===== config.mk =====
export PLATFORM = asap7
export DESIGN_NAME = busarb_flat
export DESIGN_NICKNAME = d
export VERILOG_FILES = /design/src/rtl/busarb_if.sv /design/src/rtl/busarb.sv /design/src/flat_wrapper.sv
export SDC_FILE = /design/constraint.sdc
export NUM_CORES = 1
export LEC_CHECK = 0
export ABC_CLOCK_PERIOD_IN_PS = 460
export BUFFER_PORTS_ARGS = -buffer_cell BUFx2_ASAP7_75t_R
export CORE_ASPECT_RATIO = 1.5
export CORE_MARGIN = 2
export CORE_UTILIZATION = 52
export CORNER = BC
export DETAILED_ROUTE_END_ITERATION = 6
export GPL_ROUTABILITY_DRIVEN = 1
export PLACE_DENSITY_LB_ADDON = 0.12
export SETUP_SLACK_MARGIN = 20.0
export SLEW_MARGIN = 20
export SYNTH_ARGS = -nofsm -noshare
export SYNTH_HDL_FRONTEND = slang
export SYNTH_SLANG_ARGS = --single-unit
export TNS_END_PERCENT = 1

===== constraint.sdc =====
# times in ps, capacitances in fF
create_clock -name clk -period 460 [get_ports clk]
set_input_delay 92 -clock clk [delete_from_list [all_inputs] [get_ports clk]]
set_output_delay 92 -clock clk [all_outputs]
set_load 5 [all_outputs]

===== src/rtl/busarb_if.sv =====
// AHB-Lite-like bus bundle shared by the arbiter's master ports and its slave port.
// The master modport issues the address/data phase; the slave modport returns the response.
interface busarb_if;
    logic [31:0] haddr;
    logic        hprot;
    logic [1:0]  hsize;
    logic        hwrite;
    logic [31:0] hwdata;
    logic        htrans;
    logic [31:0] hrdata;
    logic        hresp;
    logic        hready;

    modport master (
        output haddr, hprot, hsize, hwrite, hwdata, htrans,
        input  hrdata, hresp, hready
    );

    modport slave (
        input  haddr, hprot, hsize, hwrite, hwdata, htrans,
        output hrdata, hresp, hready
    );
endinterface


===== src/rtl/busarb.sv =====
// Two-master (data d / instruction i) arbiter for the single system bus, with a
// one-entry address hold buffer per master and data-phase response routing.
module busarb #(
    parameter bit RR = 1'b1
) (
    input  logic      clk,
    input  logic      rstn,
    busarb_if.slave   d_bus,
    busarb_if.slave   i_bus,
    busarb_if.master  s_bus
);

    typedef enum logic [1:0] {OWN_NONE, OWN_D, OWN_I} owner_e;
    typedef enum logic       {M_D, M_I} master_e;

    typedef struct packed {
        logic [31:0] addr;
        logic        prot;
        logic [1:0]  size;
        logic        write;
    } aph_t;

    owner_e  r_dp_owner;
    master_e r_last_gnt;
    logic    r_hold_v_d, r_hold_v_i;
    aph_t    r_hold_d, r_hold_i;

    owner_e  w_gnt;
    aph_t    w_d_live, w_i_live, w_aph;
    logic    w_htrans;
    logic    w_d_ready, w_i_ready;
    logic    w_cap_d, w_cap_i;
    logic    w_accept;

    assign w_d_live = '{addr: d_bus.haddr, prot: d_bus.hprot, size: d_bus.hsize, write: d_bus.hwrite};
    assign w_i_live = '{addr: i_bus.haddr, prot: i_bus.hprot, size: i_bus.hsize, write: i_bus.hwrite};

    // A held entry always wins; live ties go round-robin or to d.
    always_comb begin
        // NOTE: every always_comb output gets a default first so no path infers a latch.
        w_gnt = OWN_NONE;
        if (r_hold_v_d)
            w_gnt = OWN_D;
        else if (r_hold_v_i)
            w_gnt = OWN_I;
        else if (d_bus.htrans && i_bus.htrans)
            w_gnt = (RR && r_last_gnt == M_D) ? OWN_I : OWN_D;
        else if (d_bus.htrans)
            w_gnt = OWN_D;
        else if (i_bus.htrans)
            w_gnt = OWN_I;
    end

    always_comb begin
        w_aph    = '0;
        w_htrans = 1'b0;
        case (w_gnt)
            OWN_D: begin
                w_aph    = r_hold_v_d ? r_hold_d : w_d_live;
                w_htrans = 1'b1;
            end
            OWN_I: begin
                w_aph    = r_hold_v_i ? r_hold_i : w_i_live;
                w_htrans = 1'b1;
            end
            default: ;
        endcase
    end

    always_comb begin
        w_d_ready = 1'b1;
        if (r_hold_v_d)
            w_d_ready = 1'b0;
        else if (r_dp_owner == OWN_D || w_gnt == OWN_D)
            w_d_ready = s_bus.hready;
        else if (d_bus.htrans)
            w_d_ready = 1'b0;

        w_i_ready = 1'b1;
        if (r_hold_v_i)
            w_i_ready = 1'b0;
        else if (r_dp_owner == OWN_I || w_gnt == OWN_I)
            w_i_ready = s_bus.hready;
        else if (i_bus.htrans)
            w_i_ready = 1'b0;
    end

    // A master whose data phase completes while the other owns the grant has
    // had its next address acknowledged; park it until it can be issued.
    assign w_cap_d  = w_d_ready && d_bus.htrans && (w_gnt != OWN_D);
    assign w_cap_i  = w_i_ready && i_bus.htrans && (w_gnt != OWN_I);
    assign w_accept = s_bus.hready && w_htrans;

    always_ff @(posedge clk or negedge rstn) begin
        if (!rstn) begin
            r_dp_owner <= OWN_NONE;
            r_last_gnt <= M_I;
            r_hold_v_d <= 1'b0;
            r_hold_v_i <= 1'b0;
            r_hold_d   <= '0;
            r_hold_i   <= '0;
        end else begin
            // NOTE: sequential state uses non-blocking assignments so every register samples pre-edge values.
            if (w_accept) begin
                r_dp_owner <= w_gnt;
                r_last_gnt <= (w_gnt == OWN_I) ? M_I : M_D;
                if (w_gnt == OWN_D)
                    r_hold_v_d <= 1'b0;
                if (w_gnt == OWN_I)
                    r_hold_v_i <= 1'b0;
            end else if (s_bus.hready) begin
                r_dp_owner <= OWN_NONE;
            end

            if (w_cap_d) begin
                r_hold_v_d <= 1'b1;
                r_hold_d   <= w_d_live;
            end
            if (w_cap_i) begin
                r_hold_v_i <= 1'b1;
                r_hold_i   <= w_i_live;
            end
        end
    end

    assign s_bus.haddr  = w_aph.addr;
    assign s_bus.hprot  = w_aph.prot;
    assign s_bus.hsize  = w_aph.size;
    assign s_bus.hwrite = w_aph.write;
    assign s_bus.htrans = w_htrans;

    always_comb begin
        s_bus.hwdata = '0;
        case (r_dp_owner)
            OWN_D:   s_bus.hwdata = d_bus.hwdata;
            OWN_I:   s_bus.hwdata = i_bus.hwdata;
            default: ;
        endcase
    end

    assign d_bus.hrdata = s_bus.hrdata;
    assign i_bus.hrdata = s_bus.hrdata;
    assign d_bus.hresp  = s_bus.hresp && (r_dp_owner == OWN_D);
    assign i_bus.hresp  = s_bus.hresp && (r_dp_owner == OWN_I);
    assign d_bus.hready = w_d_ready;
    assign i_bus.hready = w_i_ready;

endmodule


===== src/flat_wrapper.sv =====
// flat-port wrapper written by rule: the top's interface ports become plain ports
module busarb_flat 
#(
    parameter bit RR = 1'b1
)
  (clk, rstn, d_bus_haddr, d_bus_hprot, d_bus_hsize, d_bus_hwrite, d_bus_hwdata, d_bus_htrans, d_bus_hrdata, d_bus_hresp, d_bus_hready, i_bus_haddr, i_bus_hprot, i_bus_hsize, i_bus_hwrite, i_bus_hwdata, i_bus_htrans, i_bus_hrdata, i_bus_hresp, i_bus_hready, s_bus_haddr, s_bus_hprot, s_bus_hsize, s_bus_hwrite, s_bus_hwdata, s_bus_htrans, s_bus_hrdata, s_bus_hresp, s_bus_hready);
  busarb_if d_bus_i ();
  busarb_if i_bus_i ();
  busarb_if s_bus_i ();
  input  logic clk;
  input  logic rstn;
  input wire logic [$bits(d_bus_i.haddr)-1:0] d_bus_haddr;
  input wire logic [$bits(d_bus_i.hprot)-1:0] d_bus_hprot;
  input wire logic [$bits(d_bus_i.hsize)-1:0] d_bus_hsize;
  input wire logic [$bits(d_bus_i.hwrite)-1:0] d_bus_hwrite;
  input wire logic [$bits(d_bus_i.hwdata)-1:0] d_bus_hwdata;
  input wire logic [$bits(d_bus_i.htrans)-1:0] d_bus_htrans;
  output wire logic [$bits(d_bus_i.hrdata)-1:0] d_bus_hrdata;
  output wire logic [$bits(d_bus_i.hresp)-1:0] d_bus_hresp;
  output wire logic [$bits(d_bus_i.hready)-1:0] d_bus_hready;
  input wire logic [$bits(i_bus_i.haddr)-1:0] i_bus_haddr;
  input wire logic [$bits(i_bus_i.hprot)-1:0] i_bus_hprot;
  input wire logic [$bits(i_bus_i.hsize)-1:0] i_bus_hsize;
  input wire logic [$bits(i_bus_i.hwrite)-1:0] i_bus_hwrite;
  input wire logic [$bits(i_bus_i.hwdata)-1:0] i_bus_hwdata;
  input wire logic [$bits(i_bus_i.htrans)-1:0] i_bus_htrans;
  output wire logic [$bits(i_bus_i.hrdata)-1:0] i_bus_hrdata;
  output wire logic [$bits(i_bus_i.hresp)-1:0] i_bus_hresp;
  output wire logic [$bits(i_bus_i.hready)-1:0] i_bus_hready;
  output wire logic [$bits(s_bus_i.haddr)-1:0] s_bus_haddr;
  output wire logic [$bits(s_bus_i.hprot)-1:0] s_bus_hprot;
  output wire logic [$bits(s_bus_i.hsize)-1:0] s_bus_hsize;
  output wire logic [$bits(s_bus_i.hwrite)-1:0] s_bus_hwrite;
  output wire logic [$bits(s_bus_i.hwdata)-1:0] s_bus_hwdata;
  output wire logic [$bits(s_bus_i.htrans)-1:0] s_bus_htrans;
  input wire logic [$bits(s_bus_i.hrdata)-1:0] s_bus_hrdata;
  input wire logic [$bits(s_bus_i.hresp)-1:0] s_bus_hresp;
  input wire logic [$bits(s_bus_i.hready)-1:0] s_bus_hready;
  assign d_bus_i.haddr = d_bus_haddr;
  assign d_bus_i.hprot = d_bus_hprot;
  assign d_bus_i.hsize = d_bus_hsize;
  assign d_bus_i.hwrite = d_bus_hwrite;
  assign d_bus_i.hwdata = d_bus_hwdata;
  assign d_bus_i.htrans = d_bus_htrans;
  assign d_bus_hrdata = d_bus_i.hrdata;
  assign d_bus_hresp = d_bus_i.hresp;
  assign d_bus_hready = d_bus_i.hready;
  assign i_bus_i.haddr = i_bus_haddr;
  assign i_bus_i.hprot = i_bus_hprot;
  assign i_bus_i.hsize = i_bus_hsize;
  assign i_bus_i.hwrite = i_bus_hwrite;
  assign i_bus_i.hwdata = i_bus_hwdata;
  assign i_bus_i.htrans = i_bus_htrans;
  assign i_bus_hrdata = i_bus_i.hrdata;
  assign i_bus_hresp = i_bus_i.hresp;
  assign i_bus_hready = i_bus_i.hready;
  assign s_bus_haddr = s_bus_i.haddr;
  assign s_bus_hprot = s_bus_i.hprot;
  assign s_bus_hsize = s_bus_i.hsize;
  assign s_bus_hwrite = s_bus_i.hwrite;
  assign s_bus_hwdata = s_bus_i.hwdata;
  assign s_bus_htrans = s_bus_i.htrans;
  assign s_bus_i.hrdata = s_bus_hrdata;
  assign s_bus_i.hresp = s_bus_hresp;
  assign s_bus_i.hready = s_bus_hready;
  busarb #(.RR(RR)) u_core (.clk(clk), .rstn(rstn), .d_bus(d_bus_i), .i_bus(i_bus_i), .s_bus(s_bus_i));
endmodule

===== asap7_excerpts/config.mk =====
# Some lines of asap7/config.mk
# A value set with ?= is a default, which the design's own settings replace.
export DONT_USE_CELLS          = *x1p*_ASAP7* *xp*_ASAP7*
export DONT_USE_CELLS          += SDF* ICG*
export PLACE_DENSITY ?= 0.60
export MIN_ROUTING_LAYER       ?= M2
export MIN_CLK_ROUTING_LAYER   ?= M4
export MAX_ROUTING_LAYER       ?= M7

===== asap7_excerpts/tech.lef =====
# Some lines of asap7/lef/asap7_tech_1x_201209.lef
LAYER M1
  TYPE ROUTING ;
  DIRECTION VERTICAL ;
  PITCH 0.036 ;
  WIDTH 0.018 ;
END M1
LAYER M2
  TYPE ROUTING ;
  DIRECTION HORIZONTAL ;
  WIDTH 0.018 ;
  PITCH 0.045 0.036 ;
END M2
LAYER M3
  TYPE ROUTING ;
  DIRECTION VERTICAL ;
  PITCH 0.036 ;
  WIDTH 0.018 ;
END M3
LAYER M4
  TYPE ROUTING ;
  DIRECTION HORIZONTAL ;
  PITCH 0.048 ;
  WIDTH 0.024 ;
END M4
LAYER M5
  TYPE ROUTING ;
  DIRECTION VERTICAL ;
  PITCH 0.048 ;
  WIDTH 0.024 ;
END M5
LAYER M6
  TYPE ROUTING ;
  DIRECTION HORIZONTAL ;
  PITCH 0.064 ;
  WIDTH 0.032 ;
END M6
LAYER M7
  TYPE ROUTING ;
  DIRECTION VERTICAL ;
  PITCH 0.064 ;
  WIDTH 0.032 ;
  TYPE ROUTING ;
  DIRECTION VERTICAL ;
END M7
# Some lines of asap7/lef/asap7sc7p5t_28_R_1x_220121a.lef
SITE asap7sc7p5t
  CLASS CORE ;
  SIZE 0.054 BY 0.270 ;
END asap7sc7p5t

===== asap7_excerpts/setRC.tcl =====
# Some lines of asap7/setRC.tcl
# Resistance in kohm and capacitance in fF, per um of wire. Final timing uses extracted values instead.
set_layer_rc -layer M2 -resistance 4.62311E-02 -capacitance 1.84542E-01
set_layer_rc -layer M3 -resistance 3.63251E-02 -capacitance 1.53955E-01
set_layer_rc -layer M4 -resistance 2.03083E-02 -capacitance 1.89434E-01
set_layer_rc -layer M5 -resistance 1.93005E-02 -capacitance 1.71593E-01
set_layer_rc -layer M6 -resistance 1.18619E-02 -capacitance 1.76146E-01
set_layer_rc -layer M7 -resistance 1.25311E-02 -capacitance 1.47030E-01
set_wire_rc -signal -resistance 3.23151E-02 -capacitance 1.73323E-01
set_wire_rc -clock -resistance 5.13971E-02 -capacitance 1.44549E-01

===== asap7_excerpts/cells.lib =====
/* An excerpt, not the whole library; the values are those that the flow read. It holds, for a
   selection of cell families, the type with the most total area after synthesis (run 1). It also
   covers part of the worst setup path after layout (run 1). Delay tables are given for some arcs of
   that path, cut to the rows and columns near its slews and loads. The other tables are samples,
   cut to their first index points. Units and nominal conditions, the same in each file, are given
   once. Other cells, attributes and tables are omitted. */
/* asap7/lib/NLDM/asap7sc7p5t_AO_RVT_FF_nldm_211120.lib.gz */
library (asap7sc7p5t_AO_RVT_FF_nldm_211120) {
  delay_model : table_lookup;
  capacitive_load_unit (1,ff);
  leakage_power_unit : "1pW";
  time_unit : "1ps";
  voltage_unit : "1V";
  input_threshold_pct_fall : 50;
  input_threshold_pct_rise : 50;
  nom_temperature : 0;
  nom_voltage : 0.77;
  output_threshold_pct_fall : 50;
  output_threshold_pct_rise : 50;
  slew_lower_threshold_pct_fall : 10;
  slew_lower_threshold_pct_rise : 10;
  slew_upper_threshold_pct_fall : 90;
  slew_upper_threshold_pct_rise : 90;
  operating_conditions (PVT_0P77V_0C) {
    process : 1;
    temperature : 0;
    voltage : 0.77;
  }
  cell (AO222x2_ASAP7_75t_R) {
    area : 0.17496;
    leakage_power () {
      value : 140.366;
    }
    pin (Y) {
      direction : output;
      function : "(A1 * A2) + (B1 * B2) + (C1 * C2)";
    }
    pin (A1) {
      direction : input;
      capacitance : 0.612009;
      rise_capacitance : 0.604263;
      fall_capacitance : 0.612009;
    }
    pin (A2) {
      direction : input;
      capacitance : 0.577875;
      rise_capacitance : 0.577875;
      fall_capacitance : 0.577731;
    }
    pin (B1) {
      direction : input;
      capacitance : 0.608173;
      rise_capacitance : 0.601094;
      fall_capacitance : 0.608173;
    }
    pin (B2) {
      direction : input;
      capacitance : 0.561761;
      rise_capacitance : 0.561761;
      fall_capacitance : 0.56087;
    }
    pin (C1) {
      direction : input;
      capacitance : 0.652363;
      rise_capacitance : 0.652363;
      fall_capacitance : 0.652259;
    }
    pin (C2) {
      direction : input;
      capacitance : 0.609353;
      rise_capacitance : 0.609353;
      fall_capacitance : 0.602179;
    }
  }
}
/* asap7/lib/NLDM/asap7sc7p5t_INVBUF_RVT_FF_nldm_220122.lib.gz */
library (asap7sc7p5t_INVBUF_RVT_FF_nldm_211120) {
  lu_table_template (delay_template_7x7_x1) {
    variable_1 : input_net_transition;
    variable_2 : total_output_net_capacitance;
  }
  cell (BUFx2_ASAP7_75t_R) {
    area : 0.0729;
    leakage_power () {
      value : 86.9786;
    }
    pin (Y) {
      direction : output;
      function : "A";
      timing () {
        related_pin : "A";
        timing_sense : positive_unate;
        timing_type : combinational;
        cell_fall (delay_template_7x7_x1) {
          index_1 ("5, 10, 20");
          index_2 ("1.44, 2.88, 5.76");
          values ( \
            "13.3951, 15.6055, 19.421", \
            "15.033, 17.2451, 21.0313", \
            "18.1586, 20.3794, 24.1683" \
          );
        }
      }
    }
    pin (A) {
      direction : input;
      capacitance : 0.577042;
      rise_capacitance : 0.577042;
      fall_capacitance : 0.576706;
    }
  }
  cell (INVx1_ASAP7_75t_R) {
    area : 0.04374;
    leakage_power () {
      value : 32.6162;
    }
    pin (Y) {
      direction : output;
      function : "!A";
      timing () {
        related_pin : "A";
        timing_sense : negative_unate;
        timing_type : combinational;
        cell_fall (delay_template_7x7_x1) {
          index_1 ("80, 160");
          index_2 ("1.44, 2.88, 5.76");
          values ( \
            "16.525, 24.021, 35.6269", \
            "20.6049, 30.6629, 45.8437" \
          );
        }
      }
    }
    pin (A) {
      direction : input;
      capacitance : 0.683716;
      rise_capacitance : 0.683678;
      fall_capacitance : 0.683716;
    }
  }
}
/* asap7/lib/NLDM/asap7sc7p5t_OA_RVT_FF_nldm_211120.lib.gz */
library (asap7sc7p5t_OA_RVT_FF_nldm_211120) {
  lu_table_template (delay_template_7x7_x1) {
    variable_1 : input_net_transition;
    variable_2 : total_output_net_capacitance;
  }
  cell (OA21x2_ASAP7_75t_R) {
    area : 0.10206;
    pin (Y) {
      direction : output;
      function : "(A1 * B) + (A2 * B)";
      timing () {
        related_pin : "A1";
        timing_sense : positive_unate;
        timing_type : combinational;
        cell_fall (delay_template_7x7_x1) {
          index_1 ("20, 40");
          index_2 ("23.04, 46.08, 92.16");
          values ( \
            "47.6281, 74.5127, 127.923", \
            "51.5199, 78.3427, 131.831" \
          );
        }
      }
    }
    pin (A1) {
      direction : input;
      capacitance : 0.618357;
      rise_capacitance : 0.61012;
      fall_capacitance : 0.618357;
    }
    pin (A2) {
      direction : input;
      capacitance : 0.64849;
      rise_capacitance : 0.64849;
      fall_capacitance : 0.648421;
    }
    pin (B) {
      direction : input;
      capacitance : 0.636321;
      rise_capacitance : 0.636321;
      fall_capacitance : 0.629252;
    }
  }
}
/* asap7/lib/NLDM/asap7sc7p5t_SIMPLE_RVT_FF_nldm_211120.lib.gz */
library (asap7sc7p5t_SIMPLE_RVT_FF_nldm_250407) {
  cell (AND4x1_ASAP7_75t_R) {
    area : 0.10206;
    cell_leakage_power : 60.849;
    leakage_power () {
      value : 60.849;
    }
    pin (Y) {
      direction : output;
      function : "(A * B * C * D)";
    }
    pin (A) {
      direction : input;
      capacitance : 0.65759;
      rise_capacitance : 0.656388;
      fall_capacitance : 0.65759;
    }
    pin (B) {
      direction : input;
      capacitance : 0.613859;
      rise_capacitance : 0.613859;
      fall_capacitance : 0.603316;
    }
    pin (C) {
      direction : input;
      capacitance : 0.612111;
      rise_capacitance : 0.612111;
      fall_capacitance : 0.600632;
    }
    pin (D) {
      direction : input;
      capacitance : 0.630056;
      rise_capacitance : 0.630056;
      fall_capacitance : 0.617848;
    }
  }
}
/* asap7/lib/NLDM/asap7sc7p5t_SEQ_RVT_FF_nldm_220123.lib */
library (asap7sc7p5t_SEQ_RVT_FF_nldm_220123) {
  lu_table_template (delay_template_7x7) {
    variable_1 : input_net_transition;
    variable_2 : total_output_net_capacitance;
  }
  power_lut_template (passive_power_template_7x1) {
    variable_1 : input_transition_time;
  }
  cell (DFFASRHQNx1_ASAP7_75t_R) {
    area : 0.37908;
    leakage_power () {
      value : 190.671;
    }
    pin (QN) {
      direction : output;
      function : "IQN";
      timing () {
        related_pin : "CLK";
        timing_sense : non_unate;
        timing_type : rising_edge;
        cell_rise (delay_template_7x7) {
          index_1 ("5, 10, 20, 40");
          index_2 ("11.52, 23.04");
          values ( \
            "72.4464, 103.23", \
            "74.0094, 104.727", \
            "76.7139, 107.432", \
            "80.6348, 111.372" \
          );
        }
      }
    }
    pin (CLK) {
      direction : input;
      capacitance : 0.503152;
      rise_capacitance : 0.503152;
      fall_capacitance : 0.502958;
      internal_power () {
        when : "(!D * !RESETN * !SETN * !QN)";
        rise_power (passive_power_template_7x1) {
          index_1 ("5, 10, 20");
          values ( \
            "0.3345, 0.32966, 0.324972" \
          );
        }
      }
    }
    pin (D) {
      direction : input;
      capacitance : 0.623429;
      rise_capacitance : 0.623429;
      fall_capacitance : 0.620511;
    }
    pin (RESETN) {
      direction : input;
      capacitance : 0.802909;
      rise_capacitance : 0.802909;
      fall_capacitance : 0.800303;
    }
    pin (SETN) {
      direction : input;
      capacitance : 1.16446;
      rise_capacitance : 1.16211;
      fall_capacitance : 1.16446;
    }
    ff (IQN,IQNN) {
      clear : "!SETN";
      clocked_on : "CLK";
      next_state : "!D";
      preset : "!RESETN";
    }
  }
}

== Cells and area after synthesis (run 1), for the excerpt's cell types ==
Cells by type
  DFFASRHQNx1: count 77, area 29.189 um^2
  BUFx2: count 89, area 6.488 um^2
  AO222x2: count 36, area 6.299 um^2
  AND4x1: count 37, area 3.776 um^2
  INVx1: count 76, area 3.324 um^2
  OA21x2: count 7, area 0.714 um^2
  types not in the excerpt (21): count 267, area 26.725 um^2
  all cells: count 589, area 76.516 um^2

== Worst setup path after layout (run 1), arc by arc ==
Loads are pin plus wire capacitance. Wire resistance can move a delay away from a plain table lookup.
Launch
  path type: reg-to-output
  clock arrival at the launching flip-flop: 46.1 ps
Arcs
  DFFASRHQNx1: timing arc CLK -> QN, transitions rise -> rise, input wire delay 0.0 ps, slew at the input 17.1 ps, output load 19.18 fF, arc delay 95.3 ps, output arrival 141.4 ps
  INVx1: timing arc A -> Y, transitions rise -> fall, input wire delay 1.5 ps, slew at the input 126.3 ps, output load 1.57 fF, arc delay 19.6 ps, output arrival 162.5 ps
  OA21x2: timing arc A1 -> Y, transitions fall -> fall, input wire delay 0.1 ps, slew at the input 28.7 ps, output load 33.08 fF, arc delay 56.8 ps, output arrival 219.4 ps
  AO222x2: timing arc C2 -> Y, transitions fall -> fall, input wire delay 11.7 ps, slew at the input 99.8 ps, output load 0.74 fF, arc delay 50.7 ps, output arrival 281.8 ps
  BUFx2: timing arc A -> Y, transitions fall -> fall, input wire delay 0.1 ps, slew at the input 11.2 ps, output load 5.35 fF, arc delay 20.4 ps, output arrival 302.2 ps
End of the path
  data arrival time: 303.1 ps
  data required time: 368.0 ps
  setup slack: 64.9 ps

==> flow_metrics.py, run 1 <==
metrics = {
    "outcome": {
        "status": "finished, final reports clean",
    },
    "worst_setup_path": {
        "critPathKind": "reg2out",
        "end_kind": "output pin",
        "crit_required_ps": 368,
        "arrival_ps": 303,
        "start_kind": "flop",
        "worstPathMaxFanout": 39,
        "slowest_delay_ps": 95,
        "crit_path_top_delay_cell": "DFFASRHQNx1",
        "cp_cell_sequence": "INVx1 > OA21x2 > AO222x2 > BUFx2",
    },
    "drt": {
        "drtIter0Drc": 223,
        "drc": 0,
        "viasPerCell": 7.32,
        "routed_wl_microns": 2200,
        "via_count": 6534,
        "firstDrtPassIters": 4,
        "wl_per_cell_microns": 2.47,
        "ant_nets": 0,
    },
    "layout": {
        "diodes": 0,
        "layout_common_cells": "BUFx2 (214), DFFASRHQNx1 (77), TIEHIx1 (77), INVx1 (76), AO21x2 (61)",
        "finalNetCount": 955,
        "fillers": 810,
        "layout_commonest_cell": "BUFx2",
        "drive_gt1_frac": 0.492,
        "area.growth.synth_to_final_pct": 19.8,
    },
    "yosys": {
        "ys_types": 27,
        "synth_xor_area_frac": 0,
        "synth_area_per_cell_sq_um": 0.130,
        "synth_comb_area_leader": "compound AO/OA/AOI/OAI gates",
        "async_reset_ff_frac": 1.00,
        "synthCells": 589,
        "ys_seq_area_frac": 0.381,
        "syn_area_sq_um": 76.5,
        "synth_simple_gate_area_frac": 0.157,
        "synth-seq-cells": 77,
        "synth_compound_area_frac": 0.293,
        "synth-warning-count": 1,
        "yosys_most_used_dff": "DFFASRHQNx1",
        "synth_fa_ha_area_frac": 0,
    },
    "floorplanning": {
        "die-area_sq_um": 262,
        "ioPinCount": 311,
        "initial_core_util": 0.534,
        "rows": 54,
        "core_sq_um": 143,
        "die_w_microns": 13.9,
        "fp.dieH_microns": 18.9,
    },
    "clocking": {
        "holdBufCountCts": 0,
        "postCtsSetupBuffers": 0,
        "insertion_delay_ps": 46,
        "cts_resized": 0,
        "htreeDepth": 3,
        "cts_tree": "done",
        "root_buffer": "BUFx4",
        "cts_buffers": 9,
        "cts.sinks": 77,
        "clk_pin_slew_ps": 17,
        "cts_buffer_depth": 2,
    },
    "min_path": {
        "hp-class": "reg2reg",
    },
    "global_route": {
        "grt_busiest_layer": "M3",
        "grt_pass1_vias": 6127,
        "grt_start_max_net_pins": 46,
        "use_m4": 0.0423,
        "grt_use_total": 0.0962,
        "use_m3": 0.184,
        "gr-usage-m2": 0.183,
        "grt_pass1_wl_microns": 3280,
        "gr-total-overflow": 0,
    },
    "power": {
        "powerDensity_nw_per_um2": 14500,
        "finalPower_w": 0.00133,
        "leakage_nw": 43.0,
        "peakVddDrop_mv": 3.76,
    },
    "timing": {
        "rsz0062_at_grt": "no",
        "post-route-min-period_ps": 395,
        "relSlewSlack": 0.590,
        "finalHoldViolations": 0,
        "fin_crit_sh": 0.859,
        "fin_hold_ws_ps": 48.2,
        "fmax_ghz": 2.53,
        "skew_ps": 2.53,
        "setup_violations": 0,
        "setup_tns_ps": 0,
        "worstMarginPinSlew_ps": 131,
        "report.final.slew_viol_count": 0,
    },
    "placed_design": {
        "routabilityCongestion": 0.575,
        "dpl.hpwl_microns": 1630,
        "portBuffers": 214,
    },
    "flow_run": {
        "max-cap-violations": 0,
    },
}
## per-layer routing
layer / vias up / share of wire / wire length [microns]
M6: 0 / 0.0027 / 6
M1: 2333 / - / -
M2: 3386 / 0.31 / 691
M7: - / 0 / 0
M5: 34 / 0.11 / 238
M3: 557 / 0.46 / 1000
M4: 224 / 0.12 / 262
## final timing paths
check / endpoint / depth (start not counted) / start / slack, ps
max in group asynchronous: u_core.r_hold_i[8]$_DFFE_PN0P_ / 2 / rstn / 305
worst max-delay path: s_bus_haddr[17] / 4 / u_core.r_hold_v_i$_DFFE_PN0P_ / 65
min in group asynchronous: u_core.r_hold_i[0]$_DFFE_PN0P_ / 1 / rstn / 54
worst min register to register: u_core.r_hold_i[0]$_DFFE_PN0P_ / 2 / u_core.r_hold_i[0]$_DFFE_PN0P_ / 48
worst min-delay path: u_core.r_hold_i[0]$_DFFE_PN0P_ / 2 / u_core.r_hold_i[0]$_DFFE_PN0P_ / 48
worst max register to register: u_core.r_hold_d[2]$_DFFE_PN0P_ / 5 / u_core.r_hold_v_i$_DFFE_PN0P_ / 169
## worst max-delay path: cells and delay by family (launching register included)
kind                   cells  cell delay (ps)
AO/OA/AOI/OAI              2              107
buffers and inverters      2               40
flip-flops                 1               95
## state kept, by name (all words and copies together) (netlist names)
| signal | flops |
|---|---|
| u_core.r_hold_d | 36 |
| u_core.r_last_gnt | 1 |
| u_core.r_hold_v_d | 1 |
| u_core.r_dp_owner | 2 |
| u_core.r_hold_v_i | 1 |
| u_core.r_hold_i | 36 |
## power breakdown
part | total (W) | switching [W] | internal, W | leakage (nW)
clock network | 0.000184 | 0.0000861 | 0.0000977 | 1.56
registers | 0.000429 | 0.0000421 | 0.000387 | 8.51
logic | 0.000719 | 0.000400 | 0.000319 | 33.0
total | 0.00133 | 0.000529 | 0.000803 | 43.0
## cell usage after synthesis (2+ instances only)
master | count | share of area
NAND2x1 | 2 | 0.0023
DFFASRHQNx1 | 77 | 0.38
BUFx3 | 17 | 0.019
OAI21x1 | 2 | 0.0030
AND3x1 | 39 | 0.045
NOR2x1 | 2 | 0.0023
AND4x1 | 37 | 0.049
BUFx6f | 9 | 0.017
AO21x1 | 51 | 0.058
AO22x1 | 32 | 0.055
BUFx2 | 89 | 0.085
AND2x2 | 39 | 0.045
INVx1 | 76 | 0.043
OA21x2 | 7 | 0.0093
AO222x2 | 36 | 0.082
AO21x2 | 61 | 0.081
INVx2 | 3 | 0.0023
## layout make-up
class,count,area [sq um],share of cell area
clock buffers,13,1.74,0.0189
clock inverters,2,0.160,0.00175
inverters,79,3.50,0.0382
multi-input cells,316,34.4,0.375
flip-flops and latches,77,29.2,0.318
well taps,108,3.15,0.0343
tie cells,77,3.37,0.0367
repair buffers,221,16.2,0.177
## per-stage QoR
| stage | cell area [sq um] | util | cells | setup slack [ps] |
|---|---|---|---|---|
| after floorplan | 79.8 | - | 665 | 169 |
| after global placement | 89.8 | 0.627 | 878 | 105 |
| after detailed placement | 89.8 | 0.627 | 878 | 102 |
| after CTS | 91.7 | 0.640 | 893 | 68.5 |
| after global routing | 91.7 | 0.640 | 893 | 53.2 |
| final | 91.7 | 0.640 | 893 | 64.9 |
## kinds of logic after synthesis
logic type,Yosys count
compound gates,191
simple gates,125
other cells,1
flops,77
buf+inv,195
Power figures use the tool's default switching activity.
==> run 2: changes to the inputs <==
--- a/config.mk
+++ b/config.mk
@@ -5,12 +5,14 @@
 export SDC_FILE = /design/constraint.sdc
 export NUM_CORES = 1
 export LEC_CHECK = 0
+export ABC_AREA = 1
 export ABC_CLOCK_PERIOD_IN_PS = 460
 export BUFFER_PORTS_ARGS = -buffer_cell BUFx2_ASAP7_75t_R
 export CORE_ASPECT_RATIO = 1.5
 export CORE_MARGIN = 2
-export CORE_UTILIZATION = 52
+export CORE_UTILIZATION = 54
 export CORNER = BC
+export CTS_BUF_LIST = BUFx2_ASAP7_75t_R BUFx4_ASAP7_75t_R BUFx8_ASAP7_75t_R
 export DETAILED_ROUTE_END_ITERATION = 6
 export GPL_ROUTABILITY_DRIVEN = 1
 export PLACE_DENSITY_LB_ADDON = 0.12
==> run 2 against run 1 <==
  * Critical path depth increased by 2
  * First-iteration DRC count decreased by 29%
  * Register-to-register slack worse by 9.8 ps
  * Utilization increased by 1.5 points
  * Power up 52%
  * Combinational power grew 84%
  * Via count rose by 0.46%
  * Clock power is 9% lower
  * Design area up 9.6%
==> flow_metrics.py, run 2 <==
metrics = {
    "worst_setup_path": {
        "critPathKind": "in2out",
        "arrival_ps": 263,
        "slowest_delay_ps": 48,
        "crit_path_top_delay_cell": "AO21x1",
        "cp_cell_sequence": "BUFx2 > AOI21x1 > AO21x1 > BUFx3 > AO22x1 > BUFx2",
        "start_kind": "input pin",
        "crit_top_cell": "BUFx2",
        "crit_required_ps": 368,
        "worstPathMaxFanout": 21,
        "end_kind": "output pin",
    },
    "yosys": {
        "synth-warning-count": 1,
        "ys_types": 26,
        "yosys_most_used_dff": "DFFASRHQNx1",
        "yosys.area.top_type_share": 0.343,
        "yosysMostFrequentCell": "BUFx2",
        "ys_seq_area_frac": 0.343,
        "synth-seq-cells": 77,
        "synthCells": 660,
        "syn_area_sq_um": 85.1,
        "synthTopCellsByCount": "BUFx2 (105), DFFASRHQNx1 (77), AO21x1 (76), NAND2x1 (74), NOR2x1 (74)",
        "async_reset_ff_frac": 1.00,
        "yosysTopAreaCell": "DFFASRHQNx1",
        "synth_area_per_cell_sq_um": 0.129,
        "synth.area.top_cells": "DFFASRHQNx1 (34%), AO22x1 (10%), BUFx2 (9.0%)",
    },
    "floorplanning": {
        "core_sq_um": 153,
        "initial_core_util": 0.554,
        "fp.dieH_microns": 19.4,
        "rows": 56,
        "ioPinCount": 311,
        "die_w_microns": 14.2,
        "die-area_sq_um": 276,
    },
    "clocking": {
        "cts.sinks": 77,
        "postCtsSetupBuffers": 0,
        "htreeDepth": 3,
        "cts_buffer_depth": 2,
        "insertion_delay_ps": 48,
        "cts_buffers": 9,
        "cts_resized": 0,
        "root_buffer": "BUFx4",
        "holdBufCountCts": 0,
        "clk_pin_slew_ps": 19,
        "cts_tree": "done",
    },
    "drt": {
        "viasPerCell": 6.76,
        "routed_wl_microns": 2220,
        "ant_nets": 0,
        "wl_per_cell_microns": 2.29,
        "drc": 0,
        "firstDrtPassIters": 4,
        "via_count": 6564,
        "drtIter0Drc": 159,
    },
    "placed_design": {
        "routabilityCongestion": 0.564,
        "portBuffers": 214,
        "dpl.hpwl_microns": 1700,
    },
    "timing": {
        "setup_violations": 0,
        "post-route-min-period_ps": 355,
        "skew_ps": 3.09,
        "fmax_ghz": 2.82,
        "setup_tns_ps": 0,
        "worstMarginPinSlew_ps": 209,
        "report.final.slew_viol_count": 0,
        "relSlewSlack": 0.347,
        "rsz0062_at_grt": "no",
        "fin_crit_sh": 0.772,
        "finalHoldViolations": 0,
    },
    "min_path": {
        "hp-class": "reg2reg",
    },
    "power": {
        "powerDensity_nw_per_um2": 20100,
        "leakage_nw": 46.0,
        "finalPower_w": 0.00202,
        "peakVddDrop_mv": 9.33,
    },
    "layout": {
        "layout_commonest_cell": "BUFx2",
        "drive_gt1_frac": 0.331,
        "area.growth.synth_to_final_pct": 18.2,
        "finalNetCount": 1028,
        "diodes": 0,
        "layout_common_cells": "BUFx2 (214), DFFASRHQNx1 (77), TIEHIx1 (77), AO21x1 (76)",
        "top_regs": "u_core.r_hold_d: 36 flops, u_core.r_hold_i: 36 flops, u_core.r_dp_owner: 2 flops",
    },
    "global_route": {
        "grt_start_max_net_pins": 75,
        "grt_pass1_wl_microns": 3310,
        "gr-total-overflow": 0,
        "grt_use_total": 0.0935,
        "grt_pass1_vias": 6219,
    },
    "flow_run": {
        "max-cap-violations": 0,
    },
    "outcome": {
        "status": "finished, final reports clean",
    },
}
==> run 2: changes by cell type after synthesis, sizes merged, moves of 37 or more <==
| cell | delta |
|---|---|
| NAND2 | +73 |
| NOR2 | +73 |
| AND4 | -38 |
| OAI21 | +37 |
==> run 2: layout make-up <==
| cell class | count | area (sq um) |
|---|---|---|
| clock buffer | 11 | 1.27 |
| clock inverter | 5 | 0.408 |
| fill | 855 | 53.0 |
| inverter | 47 | 2.10 |
| multi-input combinational | 420 | 44.5 |
| sequential | 77 | 29.2 |
| tap | 112 | 3.27 |
| tie | 77 | 3.37 |
| timing repair buffer | 222 | 16.5 |
==> run 2: power by group <==
group / internal (W) / total, W / switching [W] / leakage, nW
clock network: 0.0000727 / 0.000168 / 0.0000957 / 1.28
registers: 0.000430 / 0.000530 / 0.000100 / 9.15
logic: 0.000516 / 0.00132 / 0.000803 / 35.6
total: 0.00102 / 0.00202 / 0.000999 / 46.0
==> run 2: worst paths after layout <==
check	startpoint	to	slack (ps)	depth (start not counted)
worst max register to register	u_core.r_hold_v_i$_DFFE_PN0P_	u_core.r_hold_i[12]$_DFFE_PN0P_	160	8
min in group asynchronous	rstn	u_core.r_hold_d[29]$_DFFE_PN0P_	75	1
worst min register to register	u_core.r_hold_i[16]$_DFFE_PN0P_	u_core.r_hold_i[16]$_DFFE_PN0P_	48	3
worst min-delay path	u_core.r_hold_i[16]$_DFFE_PN0P_	u_core.r_hold_i[16]$_DFFE_PN0P_	48	3
worst max-delay path	i_bus_htrans	s_bus_haddr[19]	105	6
max in group asynchronous	rstn	u_core.r_hold_v_i$_DFFE_PN0P_	278	2
==> run 2: layer usage <==
metal / global-route usage / up-vias / wire, microns
M7: 0 / - / 0
M5: 0.0417 / 36 / 161
M3: 0.184 / 451 / 1020
M2: 0.192 / 3455 / 738
M4: 0.0390 / 152 / 296
M6: 0.00454 / 2 / 8
M1: - / 2468 / -
==> run 2: worst max-delay path, delay by kind of cell <==
kind	cells	cell delay, ps
buffers and inverters	3	73
AO/OA/AOI/OAI	3	88
==> run 2: kinds of logic after synthesis <==
kind of cell           count (synthesis)  share of synthesized area
AO/OA/AOI/OAI                        223                      0.286
other                                  1                   0.000514
flip-flops                            77                      0.343
AND/OR/NAND/NOR                      197                      0.237
buffers and inverters                162                      0.134
==> run 2: metrics by stage <==
stage	utilization	cells	area, sq um	setup WS, ps	hold WS [ps]
final	0.655	971	101	105	48.0
after global routing	0.655	971	101	94.2	48.8
after CTS	0.655	971	101	105	48.1
after detailed placement	0.644	955	98.9	108	47.6
after global placement	0.644	955	98.9	112	47.2
after floorplan	-	736	88.4	154	46.0
